===== src/rtl/bit_serializer_pkg.sv =====
// Shared types for the bit serializer: FSM state encoding and default word width.
// No logic; imported by the serializer top and its hold buffer.
package bit_serializer_pkg;

    localparam int DEFAULT_WIDTH = 16;

    typedef enum logic [1:0] {
        ST_IDLE   = 2'd0,
        ST_SHIFT  = 2'd1,
        ST_PARITY = 2'd2
    } state_t;

endpackage


===== src/rtl/serializer_hold_buffer.sv =====
// One-entry holding register that parks the next word while the current one shifts out.
// Latency: loaded word visible on o_data the cycle after i_load; backpressure: o_ready low while full or in reset.
module serializer_hold_buffer
    import bit_serializer_pkg::*;
#(
    parameter int WIDTH = DEFAULT_WIDTH
) (
    input  logic             clk,
    input  logic             rst,
    input  logic             i_load,
    input  logic             i_take,
    input  logic [WIDTH-1:0] i_data,
    output logic [WIDTH-1:0] o_data,
    output logic             o_full,
    output logic             o_ready
);

    logic [WIDTH-1:0] r_hreg;
    logic             r_hold_full;

    // Load and take never coincide: a load needs the buffer empty, a take needs it full.
    always_ff @(posedge clk) begin
        if (rst) begin
            r_hreg      <= '0;
            r_hold_full <= 1'b0;
        end else if (i_take) begin
            r_hold_full <= 1'b0;
        end else if (i_load) begin
            r_hreg      <= i_data;
            r_hold_full <= 1'b1;
        end
    end

    assign o_data  = r_hreg;
    assign o_full  = r_hold_full;
    assign o_ready = !r_hold_full && !rst;

endmodule


===== src/rtl/bit_serializer.sv =====
// Parallel-to-serial converter, MSB first, one bit per clock; optional parity bit via BIT_SERIALIZER_PARITY_EN.
// Latency: MSB on ser_data right after the accepting edge; back-to-back words stream with no gap.
// Backpressure: in_ready drops while a word is held, until the current word's end-of-word edge.
module bit_serializer
    import bit_serializer_pkg::*;
#(
    parameter int WIDTH = DEFAULT_WIDTH
) (
    input  logic             clk,
    input  logic             rst,
    input  logic [WIDTH-1:0] in_data,
    input  logic             in_valid,
    output logic             in_ready,
    output logic             ser_data,
    output logic             ser_valid,
    output logic             ser_last,
    output logic             busy
);

    localparam int                BCNT_W   = $clog2(WIDTH + 1);
    localparam logic [BCNT_W-1:0] LAST_IDX = BCNT_W'(WIDTH - 1);

    state_t             r_state;
    logic [WIDTH-1:0]   r_sreg;
    logic [BCNT_W-1:0]  r_bcnt;
`ifdef BIT_SERIALIZER_PARITY_EN
    logic               r_par;
`endif

    logic               w_in_ready;
    logic               w_hold_full;
    logic [WIDTH-1:0]   w_hreg;
    logic               w_accept;
    logic               w_eow;
    logic               w_start;
    logic               w_load_hold;
    logic               w_take;
    logic [WIDTH-1:0]   w_next_word;
    logic               w_bit;

    assign w_accept = in_valid && w_in_ready;

`ifdef BIT_SERIALIZER_PARITY_EN
    assign w_eow = (r_state == ST_PARITY);
`else
    assign w_eow = (r_state == ST_SHIFT) && (r_bcnt == '0);
`endif

    // A new word starts from IDLE or at end-of-word; the held word always wins over the input.
    assign w_start     = ((r_state == ST_IDLE) || w_eow) && (w_hold_full || w_accept);
    assign w_next_word = w_hold_full ? w_hreg : in_data;
    assign w_take      = w_eow && w_hold_full;
    assign w_load_hold = w_accept && (r_state != ST_IDLE) && !w_eow;

    serializer_hold_buffer #(.WIDTH(WIDTH)) u_hold (
        .clk     (clk),
        .rst     (rst),
        .i_load  (w_load_hold),
        .i_take  (w_take),
        .i_data  (in_data),
        .o_data  (w_hreg),
        .o_full  (w_hold_full),
        .o_ready (w_in_ready)
    );

    always_ff @(posedge clk) begin
        if (rst) begin
            r_state <= ST_IDLE;
            r_sreg  <= '0;
            r_bcnt  <= '0;
`ifdef BIT_SERIALIZER_PARITY_EN
            r_par   <= 1'b0;
`endif
        end else if (w_start) begin
            r_state <= ST_SHIFT;
            r_sreg  <= w_next_word;
            r_bcnt  <= LAST_IDX;
`ifdef BIT_SERIALIZER_PARITY_EN
            r_par   <= ^w_next_word;
`endif
        end else if ((r_state == ST_IDLE) || w_eow) begin
            r_state <= ST_IDLE;
        end else begin
            r_sreg <= {r_sreg[WIDTH-2:0], 1'b0};
            r_bcnt <= r_bcnt - 1'b1;
`ifdef BIT_SERIALIZER_PARITY_EN
            if (r_bcnt == '0) begin
                r_state <= ST_PARITY;
            end
`endif
        end
    end

`ifdef BIT_SERIALIZER_PARITY_EN
    assign w_bit    = (r_state == ST_PARITY) ? r_par : r_sreg[WIDTH-1];
    assign ser_last = (r_state == ST_PARITY);
`else
    assign w_bit    = r_sreg[WIDTH-1];
    assign ser_last = (r_state == ST_SHIFT) && (r_bcnt == '0);
`endif

    assign ser_valid = (r_state != ST_IDLE);
    assign ser_data  = ser_valid && w_bit;
    assign busy      = ser_valid || w_hold_full;
    assign in_ready  = w_in_ready;

endmodule


===== config.mk =====
export PLATFORM = asap7
export DESIGN_NAME = bit_serializer
export DESIGN_NICKNAME = d
export VERILOG_FILES = /design/src/rtl/bit_serializer_pkg.sv /design/src/rtl/serializer_hold_buffer.sv /design/src/rtl/bit_serializer.sv
export SDC_FILE = /design/constraint.sdc
export NUM_CORES = 1
export LEC_CHECK = 0
export BUFFER_PORTS_ARGS = -buffer_cell BUFx2_ASAP7_75t_R
export CORE_MARGIN = 1
export CORE_UTILIZATION = 50
export CORNER = TC
export CTS_CLUSTER_SIZE = 30
export DETAILED_ROUTE_END_ITERATION = 10
export PLACE_DENSITY = 0.82
export SYNTH_ARGS = -nofsm -noshare
export SYNTH_HDL_FRONTEND = slang
export SYNTH_SLANG_ARGS = --single-unit

===== constraint.sdc =====
# times in ps, capacitances in fF
create_clock -name clk -period 395 [get_ports clk]
set_clock_uncertainty 10 [all_clocks]
set_input_delay 39.5 -clock clk [delete_from_list [all_inputs] [get_ports clk]]
set_output_delay 39.5 -clock clk [all_outputs]
set_load 2 [all_outputs]

==> PnR_summary.wiki, run 1 <==
{| class="wikitable"
! Metric !! Value
|-
| Outcome || complete, no violations
|-
| IO Count || 24
|-
| Vias per inst || roughly 6.7
|-
| Fraction of final layout cells sized beyond drive strength 1 || between 40% and 50%
|-
| Worst setup path endpoint || u_hold.o_data[11]
|-
| Detailed-route wire length per cell || about 1.6 um
|-
| Fin. max-slew vios || 0
|-
| All-layer global routing usage || between 6 and 7%
|-
| Placer's final routability congestion estimate || roughly 0.49
|-
| # port buffers || 23
|-
| Top-count cell post-synth || DFFHQNx1_ASAP7_75t_R
|-
| Most instantiated flip-flop cell in the synthesis netlist || DFFHQNx1_ASAP7_75t_R
|-
| Number of warnings printed during yosys synthesis || 1
|-
| Critical path startpoint category || register
|-
| P&R area growth vs syn || 10.83%
|-
| Router iterations before antenna repair || 2
|-
| Achievable Freq || 3.274 GHz
|-
| Floorplan die width || approximately 9.7 um
|-
| Area fraction of the dominant cell type after synthesis || a little under two fifths
|-
| CTS Root Cell || BUFx2_ASAP7_75t_R
|-
| Async set-reset flop share out of synthesis || 0%
|-
| Worst slew pin tran || 119.8 ps
|-
| Cell-internal power || 195.1 uW
|-
| Post-synth top cells || 39 x DFFHQNx1_ASAP7_75t_R, 36 x OA211x2_ASAP7_75t_R, 33 x NAND2x1_ASAP7_75t_R
|-
| Row cnt || 28
|-
| Std-Cell Core Area || around 58 sq um
|-
| Share of total power in the clock network || around a fifth
|-
| Cell area after placement || about 32 sq um
|-
| Total via count in the routed design || 1937
|-
| Proportion of power drawn by combinational gates || around 27%
|-
| Vias in the first global route || about 1.8k
|-
| RR Endpoint || u_hold.o_data[11]
|-
| TritonCTS Sinks || 39
|-
| Post-route standard cell area excluding fillers || approximately 33 sq um
|-
| Detailed Route Iter0 Violations || 39
|-
| Net switching component of the power || approximately 90 uW
|-
| Register clock-pin slew on the reported worst setup and hold paths || ~36 ps
|-
| Final critical-path share of the clock period || between 70 and 80%
|-
| Dominant cell type by area after synthesis || DFFHQNx1_ASAP7_75t_R
|-
| Setup Fix Bufs, Post-CTS || 0
|-
| Hold path cells || 2
|-
| Pre-CTS setup slack || between 90 and 100 ps
|-
| Synth Register Bits || 39
|-
| Category of the most critical setup path || register to register
|-
| Proportion of synthesized chip area in sequential cells || 38.05%
|-
| Setup violators final || 0
|-
| Largest fanout of any net on the critical path || 24
|-
| Worst R2R Setup Slack || approximately 90 ps
|-
| Wire length after detailed routing || 468 um
|-
| Number of instances in the synthesized netlist || roughly 210
|-
| Sequential fraction of design power || a little over half
|-
| Synth cell types || 24
|-
| Reported leakage power || roughly 0.026 uW
|-
| PnR worst setup slack || 89.58 ps
|-
| Global-route wire length before repair || between 700 and 800 um
|-
| Chip Height || about 9.7 um
|-
| Max H-tree Level || 2
|-
| Net count after synthesis || 225
|-
| Type of the worst min-delay path || input pin to register
|-
| Number of buffers created by CTS || 5
|-
| Total die area || around 95 sq um
|-
| Worst-case reg-to-reg path depth || 5
|-
| Nets || 253
|-
| Fin util || between 50 and 60%
|-
| Nature of the critical path endpoint || register
|-
| CP Data Required Time || around 430 ps
|-
| Hold slack final || about 3.0 ps
|-
| HPWL Detailed || ~310 um
|-
| Slew margin rel. || 62.57%
|-
| Maxcap violations || 0
|-
| Worst flop-to-flop path startpoint || r_bcnt[3]
|-
| RSZ-0062 raised after global routing || no
|-
| Post-route minimum period || slightly above 300 ps
|-
| IR drop worst, VDD || 0.001729 V
|-
| Antenna-violating nets left || 0
|-
| Area contributors post-synth || DFFHQNx1_ASAP7_75t_R 38%, OA211x2_ASAP7_75t_R 14%, OA31x2_ASAP7_75t_R 11%, NAND2x1_ASAP7_75t_R 9.7%, AOI21x1_ASAP7_75t_R 6.2%
|-
| Per-instance average area after synthesis || between 0.1 and 0.15 sq um
|-
| Cell area after synthesis || about 30 sq um
|-
| Count of final hold-check violations || 0
|-
| Initial Utilization || approximately half
|-
| Launch point of the critical path || r_bcnt[3]
|-
| Arrival time reported for the critical path endpoint || 338 ps
|-
| CTS tree || done
|-
| Count of unresolved DRC violations after routing || 0
|-
| TNS Setup || 0 ps
|-
| Number of buffers on the longest clock path || 2
|-
| Overflow left after global routing || 0
|-
| Pin count of the biggest net entering global routing || 35
|-
| Power per cell area || 8564 nW/um^2
|-
| Worst hold start || in_data[9]
|-
| Count of antenna diodes in the layout || 0
|-
| Fraction of power spent switching nets || between 30% and 40%
|-
| Clock network latency to the later pin of the worst-skew pair || 55 ps
|}
==> placed cells by master, fill, tap and decap left out, types with 3 or more instances in the layout <==
master / count
OR3x1_ASAP7_75t_R: 3
NAND2x1_ASAP7_75t_R: 33
DFFHQNx1_ASAP7_75t_R: 39
AOI21x1_ASAP7_75t_R: 16
OA31x2_ASAP7_75t_R: 15
AND2x2_ASAP7_75t_R: 3
INVx1_ASAP7_75t_R: 8
BUFx2_ASAP7_75t_R: 38
OA211x2_ASAP7_75t_R: 36
NOR2x1_ASAP7_75t_R: 20
BUFx3_ASAP7_75t_R: 6
==> through the flow <==
stage / power [uW] / cells
floorplan: 223.3 / 206
CTS: 283.1 / 282
global placement: 229.3 / 274
detailed placement: 229.9 / 274
global route: 291.1 / 291
finish: 283.7 / 291
==> worst max-delay path: stages (launching register included) <==
cell	delay [ps]
DFFHQNx1_ASAP7_75t_R	74
AND5x1_ASAP7_75t_R	39
OR4x1_ASAP7_75t_R	73
BUFx6f_ASAP7_75t_R	43
NAND2x1_ASAP7_75t_R	17
OA211x2_ASAP7_75t_R	28
==> area by class of cell <==
type	instances	area, sq um
clock inverters	2	0.1458
fillers	303	24.84
clock buffers	6	0.4374
well taps	56	1.633
inverters	9	0.4082
repair buffers	39	3.003
multi-input cells	140	16.13
flip-flops and latches	39	11.37
==> power groups by stage <==
stage | Combinational, uW | Clock, uW | Sequential (uW)
after floorplan | 69.8 | 0 | 153
after detailed placement | 75.3 | 0 | 155
final | 77.1 | 57.1 | 149
after global placement | 74.6 | 0 | 155
after CTS | 75.7 | 57.9 | 150
after global routing | 80.6 | 60.1 | 150
==> worst min-delay path by stage <==
| stage | end | slack [ps] |
|---|---|---|
| 5_1_grt | u_hold.o_data[12] | 0.1 |
| 3_3_place_gp | r_bcnt[4] | 59 |
| 4_1_cts | u_hold.o_data[7] | 0.09 |
| 6_report | u_hold.o_data[9] | 3 |
| 2_1_floorplan | u_hold.o_data[0] | 49 |
| 3_5_place_dp | r_bcnt[4] | 60 |
==> flip-flops by register name (all words and copies together) (netlist names) <==
register,cells
u_hold.o_full,1
r_state,1
u_hold.o_data,16
r_sreg,16
r_bcnt,5
==> metal layers <==
| layer | global-route usage [%] | wire [um] | vias up |
|---|---|---|---|
| M1 | - | - | 786 |
| M3 | 12.27 | 233 | 87 |
| M5 | 3.034 | 22 | 0 |
| M4 | 2.024 | 27 | 23 |
| M6 | 0 | 0 | 0 |
| M2 | 12.66 | 184 | 1041 |
| M7 | 0 | 0 | - |
==> kinds of logic (layout without fill, tap and decap cells) <==
family / count (synthesis) / count (layout) / share of synthesized area, %
buffers and inverters: 27 / 56 / 8.000
AOI/OAI and AO/OA: 73 / 73 / 33.61
and+or+nand+nor: 65 / 65 / 19.27
xor gates and xnor gates: 2 / 2 / 1.073
DFF: 39 / 39 / 38.05
==> repair_timing <==
| item | 4_1_cts | 5_1_grt |
|---|---|---|
| hold buffers | 0 | 9 |
| endpoints found under the hold margin | 0 | 9 |
| gates resized for setup | 0 | 0 |
| setup endpoints to repair | 0 | 0 |
Power figures use the tool's default switching activity.
==> inputs of run 2 (changes only) <==
- PLACE_DENSITY: 0.82 -> 0.85
- clock period: 395 -> 270 ps (I/O delays scaled with it)
==> PnR_summary.wiki, run 2 (same netlist as run 1, synthesis figures left out) <==
{| class="wikitable"
! Metric !! Value
|-
| HPWL Detailed || 316 um (was 313.6 um)
|-
| Launch point of the critical path || r_bcnt[2] (was r_bcnt[3])
|-
| Worst flop-to-flop path startpoint || r_bcnt[2] (was r_bcnt[3])
|-
| All-layer global routing usage || 6.725% (was 6.159%)
|-
| IR drop worst, VDD || 0.003063 V (was 0.001729 V)
|-
| Worst hold start || in_data[10] (was in_data[9])
|-
| Setup violators final || 0 (unchanged)
|-
| Pre-CTS setup slack || 22.93 ps (was 91.75 ps)
|-
| Wire length after detailed routing || 490 um (was 468 um)
|-
| Most common cell after layout, fill and taps aside || BUFx2_ASAP7_75t_R (was DFFHQNx1_ASAP7_75t_R)
|-
| Critical path startpoint category || register (unchanged)
|-
| Row cnt || 28 (unchanged)
|-
| Fin. max-slew vios || 0 (unchanged)
|-
| Nets || 270 (was 253)
|-
| Fill cells || 271 (was 303)
|-
| Largest fanout of any net on the critical path || 33 (was 24)
|-
| Final critical-path share of the clock period || 98.89% (was 77.32%)
|-
| IO Count || 24 (unchanged)
|-
| Worst R2R Setup Slack || 3 ps (was 90 ps)
|-
| Overflow left after global routing || 0 (unchanged)
|-
| Reported leakage power || 0.02962 uW (was 0.02647 uW)
|-
| TritonCTS Sinks || 39 (unchanged)
|-
| TNS Setup || 0 ps (unchanged)
|-
| Antenna-violating nets left || 0 (unchanged)
|-
| Worst slew pin tran || 82.78 ps (was 119.8 ps)
|-
| Placer's final routability congestion estimate || 0.5045 (was 0.4927)
|-
| Total area of multi-input combinational cells || 16.24 sq um (was 16.13 sq um)
|-
| Vias in the first global route || 1963 (was 1821)
|-
| Achievable Freq || 3.745 GHz (was 3.274 GHz)
|-
| Most used cells in the layout excluding fill and tap cells || 44 x BUFx2_ASAP7_75t_R, 39 x DFFHQNx1_ASAP7_75t_R, 36 x OA211x2_ASAP7_75t_R (was 39 x DFFHQNx1_ASAP7_75t_R, 38 x BUFx2_ASAP7_75t_R, 36 x OA211x2_ASAP7_75t_R)
|-
| Outcome || complete, no violations (unchanged)
|-
| DRT M2 WL || 192 um (was 184 um)
|-
| Initial Utilization || 51.56% (unchanged)
|-
| Chip Height || 9.731 um (unchanged)
|-
| Count of unresolved DRC violations after routing || 0 (unchanged)
|-
| Clock network latency to the later pin of the worst-skew pair || 55 ps (about the same)
|-
| Count of final hold-check violations || 0 (unchanged)
|-
| PnR worst setup slack || 3.009 ps (was 89.58 ps)
|-
| Number of buffers created by CTS || 5 (unchanged)
|-
| P&R area growth vs syn || 17.95% (was 10.83%)
|-
| Combined flip-flop and latch cell area || 11.37 sq um (unchanged)
|-
| RSZ-0062 raised after global routing || no (unchanged)
|-
| Maxcap violations || 0 (unchanged)
|-
| Amount of wire on M3 after detailed routing || 249 um (was 233 um)
|-
| Register clock-pin slew on the reported worst setup and hold paths || 40 ps (was 36 ps)
|-
| Fraction of final layout cells sized beyond drive strength 1 || 49.60% (was 45.53%)
|-
| Slew margin rel. || 74.13% (was 62.57%)
|-
| Vias per inst || 6.419 (was 6.656)
|-
| Max H-tree Level || 2 (unchanged)
|-
| Arrival time reported for the critical path endpoint || 299 ps (was 338 ps)
|-
| Total via count in the routed design || 1977 (was 1937)
|-
| Std-Cell Core Area || 57.97 sq um (unchanged)
|-
| Nature of the critical path endpoint || register (unchanged)
|-
| Post-route minimum period || 267.0 ps (was 305.4 ps)
|-
| CP Data Required Time || 302 ps (was 427 ps)
|-
| Router iterations before antenna repair || 3 (was 2)
|-
| Total die area || 94.69 sq um (unchanged)
|-
| Tot Pwr || 477.0 uW (was 283.7 uW)
|-
| Pin count of the biggest net entering global routing || 35 (unchanged)
|-
| Power per cell area || 13530 nW/um^2 (was 8564 nW/um^2)
|-
| Number of buffers on the longest clock path || 2 (unchanged)
|-
| Floorplan die width || 9.731 um (unchanged)
|-
| CTS tree || done (unchanged)
|-
| CTS Root Cell || BUFx2_ASAP7_75t_R (unchanged)
|-
| Detailed Route Iter0 Violations || 36 (was 39)
|-
| Category of the most critical setup path || register to register (unchanged)
|-
| Type of the worst min-delay path || input pin to register (unchanged)
|-
| # port buffers || 23 (unchanged)
|-
| Count of antenna diodes in the layout || 0 (unchanged)
|-
| Detailed-route wire length per cell || 1.591 um (was 1.608 um)
|-
| Routed length on M4 || 26 um (was 27 um)
|-
| Global-route wire length before repair || 845 um (was 771 um)
|}
run 2: layer usage:
metal	part of all wire, %	up-vias	global-route usage, %
M7	0	-	0
M6	0	0	0
M5	4.5	0	3.078
M4	5.3	23	1.940
M3	51	73	13.33
M2	39	1061	14.36
M1	-	820	-
run 2: timing repair:
item,in CTS,in global routing
cloned,0,0
pin swaps,0,1
setup buffers,2,2
endpoints found under the setup margin,1,1
hold buffers,16,0
endpoints found under the hold margin,16,0
resized for setup,1,2
run 2: per-stage QoR:
step	instances	util [%]	hold slack (ps)	instance area, sq um
2_1_floorplan	206	-	36.40	29.89
3_3_place_gp	280	56.11	53.88	32.53
3_5_place_dp	280	56.11	54.10	32.53
4_1_cts	306	60.31	4.543	34.96
5_1_grt	308	60.81	2.208	35.25
6_report	308	60.81	4.665	35.25
run 2: critical path: stages, from the launching register on:
cell	delay (ps)
DFFHQNx1_ASAP7_75t_R	71
AND5x1_ASAP7_75t_R	36
OR4x1_ASAP7_75t_R	42
BUFx6f_ASAP7_75t_R	29
NAND2x1_ASAP7_75t_R	20
OA211x2_ASAP7_75t_R	29
run 2: cell type report:
class | instances | area share [%]
Inverter | 9 | 1.158
Sequential cell | 39 | 32.26
Timing Repair Buffer | 56 | 12.82
Clock buffer | 8 | 3.060
Multi-Input combinational cell | 140 | 46.07
Tap cell | 56 | 4.632
run 2: worst paths after layout:
path                                           to  cells after the start
worst min-delay path            u_hold.o_data[10]                      3
worst max register to register   u_hold.o_data[5]                      5
worst max-delay path             u_hold.o_data[5]                      5
worst min register to register          r_bcnt[4]                      2
run 2: power breakdown:
part	total, uW	internal (uW)	switching [uW]
combinational	127	68.9	58.3
sequential	217	200	16.4
clock	133	74.5	58.4
==> inputs of run 3 (changes only) <==
- PLACE_DENSITY: 0.85 -> 0.82
- clock period: 270 -> 280 ps (I/O delays scaled with it)
==> PnR_summary.wiki, run 3 (same netlist as run 1, synthesis figures left out) <==
{| class="wikitable"
! Metric !! Value
|-
| Wire length after detailed routing || 483 um (was 490 um)
|-
| IR drop worst, VDD || 0.002503 V (was 0.003063 V)
|-
| Number of buffers created by CTS || 5 (unchanged)
|-
| Largest fanout of any net on the critical path || 5 (was 33)
|-
| All-layer global routing usage || 6.442% (was 6.725%)
|-
| Row cnt || 28 (unchanged)
|-
| Buffering stage count on the worst path with inverters included || 2 (was 1)
|-
| Antenna-violating nets left || 0 (unchanged)
|-
| Pin count of the biggest net entering global routing || 35 (unchanged)
|-
| TritonCTS Sinks || 39 (unchanged)
|-
| Worst flop-to-flop path startpoint || r_bcnt[4] (was r_bcnt[2])
|-
| Cell area after placement || 32.67 sq um (was 32.53 sq um)
|-
| Slowest stage cell, crit path || DFFHQNx1_ASAP7_75t_R (unchanged)
|-
| Maxcap violations || 0 (unchanged)
|-
| Count of antenna diodes in the layout || 0 (unchanged)
|-
| Largest delay share family, worst path || simple AND/OR/NAND/NOR gates (unchanged)
|-
| Total die area || 94.69 sq um (unchanged)
|-
| Worst hold start || in_data[7] (was in_data[10])
|-
| Slew margin rel. || 74.51% (was 74.13%)
|-
| HPWL Detailed || 329.4 um (was 316 um)
|-
| Type of the worst min-delay path || input pin to register (unchanged)
|-
| Vias in the first global route || 1945 (was 1963)
|-
| Reported leakage power || 0.02834 uW (was 0.02962 uW)
|-
| Router iterations before antenna repair || 4 (was 3)
|-
| Chip Height || 9.731 um (unchanged)
|-
| Detailed Route Iter0 Violations || 64 (was 36)
|-
| Total via count in the routed design || 1998 (was 1977)
|-
| Count of final hold-check violations || 0 (unchanged)
|-
| Most common cell after layout, fill and taps aside || BUFx2_ASAP7_75t_R (unchanged)
|-
| Category of the most critical setup path || register to output pin (was register to register)
|-
| Fraction of final layout cells sized beyond drive strength 1 || 48.79% (was 49.60%)
|-
| Vias per inst || 6.572 (was 6.419)
|-
| Overflow left after global routing || 0 (unchanged)
|-
| Number of placed cells counting well taps || 281 (was 280)
|-
| Critical path startpoint category || register (unchanged)
|-
| Floorplan die width || 9.731 um (unchanged)
|-
| CTS tree || done (unchanged)
|-
| Nature of the critical path endpoint || output pin (was register)
|-
| P&R area growth vs syn || 15.02% (was 17.95%)
|-
| Nets || 268 (was 270)
|-
| Global-route wire length before repair || 816 um (was 845 um)
|-
| Count of unresolved DRC violations after routing || 0 (unchanged)
|-
| Most used cells in the layout excluding fill and tap cells || 45 x BUFx2_ASAP7_75t_R, 39 x DFFHQNx1_ASAP7_75t_R, 36 x OA211x2_ASAP7_75t_R (was 44 x BUFx2_ASAP7_75t_R, 39 x DFFHQNx1_ASAP7_75t_R, 36 x OA211x2_ASAP7_75t_R)
|-
| Achievable Freq || around 3.7 GHz
|-
| Number of buffers on the longest clock path || 2 (unchanged)
|-
| Worst slew pin tran || 81.56 ps (was 82.78 ps)
|-
| Non-Filler Instances || 304 (was 308)
|-
| Power per cell area || 11660 nW/um^2 (was 13530 nW/um^2)
|-
| Detailed-route wire length per cell || 1.589 um (was 1.591 um)
|-
| Register clock-pin slew on the reported worst setup and hold paths || 34 ps (was 40 ps)
|-
| RSZ-0062 raised after global routing || no (unchanged)
|-
| Arrival time reported for the critical path endpoint || 232 ps (was 299 ps)
|-
| Placer's final routability congestion estimate || 0.5497 (was 0.5045)
|-
| # port buffers || 23 (unchanged)
|-
| Fin util || 59.31% (was 60.81%)
|-
| Critical path, cell by cell || BUFx3, AND3x2, AND4x1, BUFx2 (was AND5x1, OR4x1, BUFx6f, NAND2x1, OA211x2)
|-
| CTS Root Cell || BUFx2_ASAP7_75t_R (unchanged)
|-
| Delay of the slowest cell on the worst path || 60 ps (was 71 ps)
|-
| TNS Setup || 0 ps (unchanged)
|-
| CP Data Required Time || 242 ps (was 302 ps)
|-
| Outcome || complete, no violations (unchanged)
|-
| Hold slack final || 10.92 ps (was 4.665 ps)
|-
| Post-route standard cell area excluding fillers || 34.38 sq um (was 35.25 sq um)
|-
| Clock network latency to the later pin of the worst-skew pair || 52 ps (was 55 ps)
|-
| Post-route minimum period || ~270 ps
|-
| Final critical-path share of the clock period || a little over nine tenths
|-
| Max H-tree Level || 2 (unchanged)
|-
| Std-Cell Core Area || 57.97 sq um (unchanged)
|-
| IO Count || 24 (unchanged)
|-
| Launch point of the critical path || r_bcnt[0] (was r_bcnt[2])
|-
| Setup violators final || 0 (unchanged)
|-
| Initial Utilization || 51.56% (unchanged)
|-
| Fin. max-slew vios || 0 (unchanged)
|}
## run 3: cell count changes in the layout (fill, tap and decap cells not counted)
cell / delta
BUFx3_ASAP7_75t_R: -4
BUFx2_ASAP7_75t_R: +1
AND3x2_ASAP7_75t_R: +1
BUFx24_ASAP7_75t_R: -1
BUFx10_ASAP7_75t_R: -1
AND3x4_ASAP7_75t_R: -1
BUFx6f_ASAP7_75t_R: +1
## run 3: final cells by class
type | instances | area, sq um
Clock buffer | 6 | 0.4374
Fill cell | 291 | 23.59
Inverter | 9 | 0.4082
Multi-Input combinational cell | 140 | 16.14
Sequential cell | 39 | 11.37
Tap cell | 56 | 1.633
Timing Repair Buffer | 54 | 4.389
## run 3: per-layer routing
| metal | track usage [%] | wire length (um) | up-vias |
|---|---|---|---|
| M3 | 13.24 | 246 | 66 |
| M5 | 2.902 | 23 | 0 |
| M4 | 1.940 | 24 | 22 |
| M1 | - | - | 814 |
| M2 | 13.17 | 189 | 1096 |
| M6 | 0 | 0 | 0 |
| M7 | 0 | 0 | - |
## run 3: worst paths after layout
kind / endpoint / slack [ps] / depth (start not counted)
setup reg to reg: r_sreg[2] / 23 / 5
setup / recovery: ser_last / 10 / 4
hold reg to reg: r_bcnt[4] / 58 / 2
hold / removal: u_hold.o_data[7] / 11 / 3
## run 3: through the flow
step / power (uW) / worst slack, ps
global placement: 330.2 / 30.58
CTS: 401.3 / 5.492
global route: 411.9 / 0.7015
finish: 400.7 / 9.998
detailed placement: 331.8 / 25.78
floorplan: 314.9 / 30.27
## run 3: timing repair
action	in CTS	in global routing
hold buffers	16	0
gates resized for setup	0	1
pin swaps	0	0
setup buffers	1	0
setup endpoints to repair	1	1
hold endpoints to repair	16	0
## run 3: tightest hold or removal path, delay by kind of cell
family | cells | cell delay (ps)
buf+inv | 2 | 33
compound gates | 1 | 30
## run 3: report_power, final
group,switching [uW],leakage (uW),internal [uW]
combinational,55.6,0.0192,64.8
sequential,15.7,0.00872,193
clock,49.3,0.000409,21.9
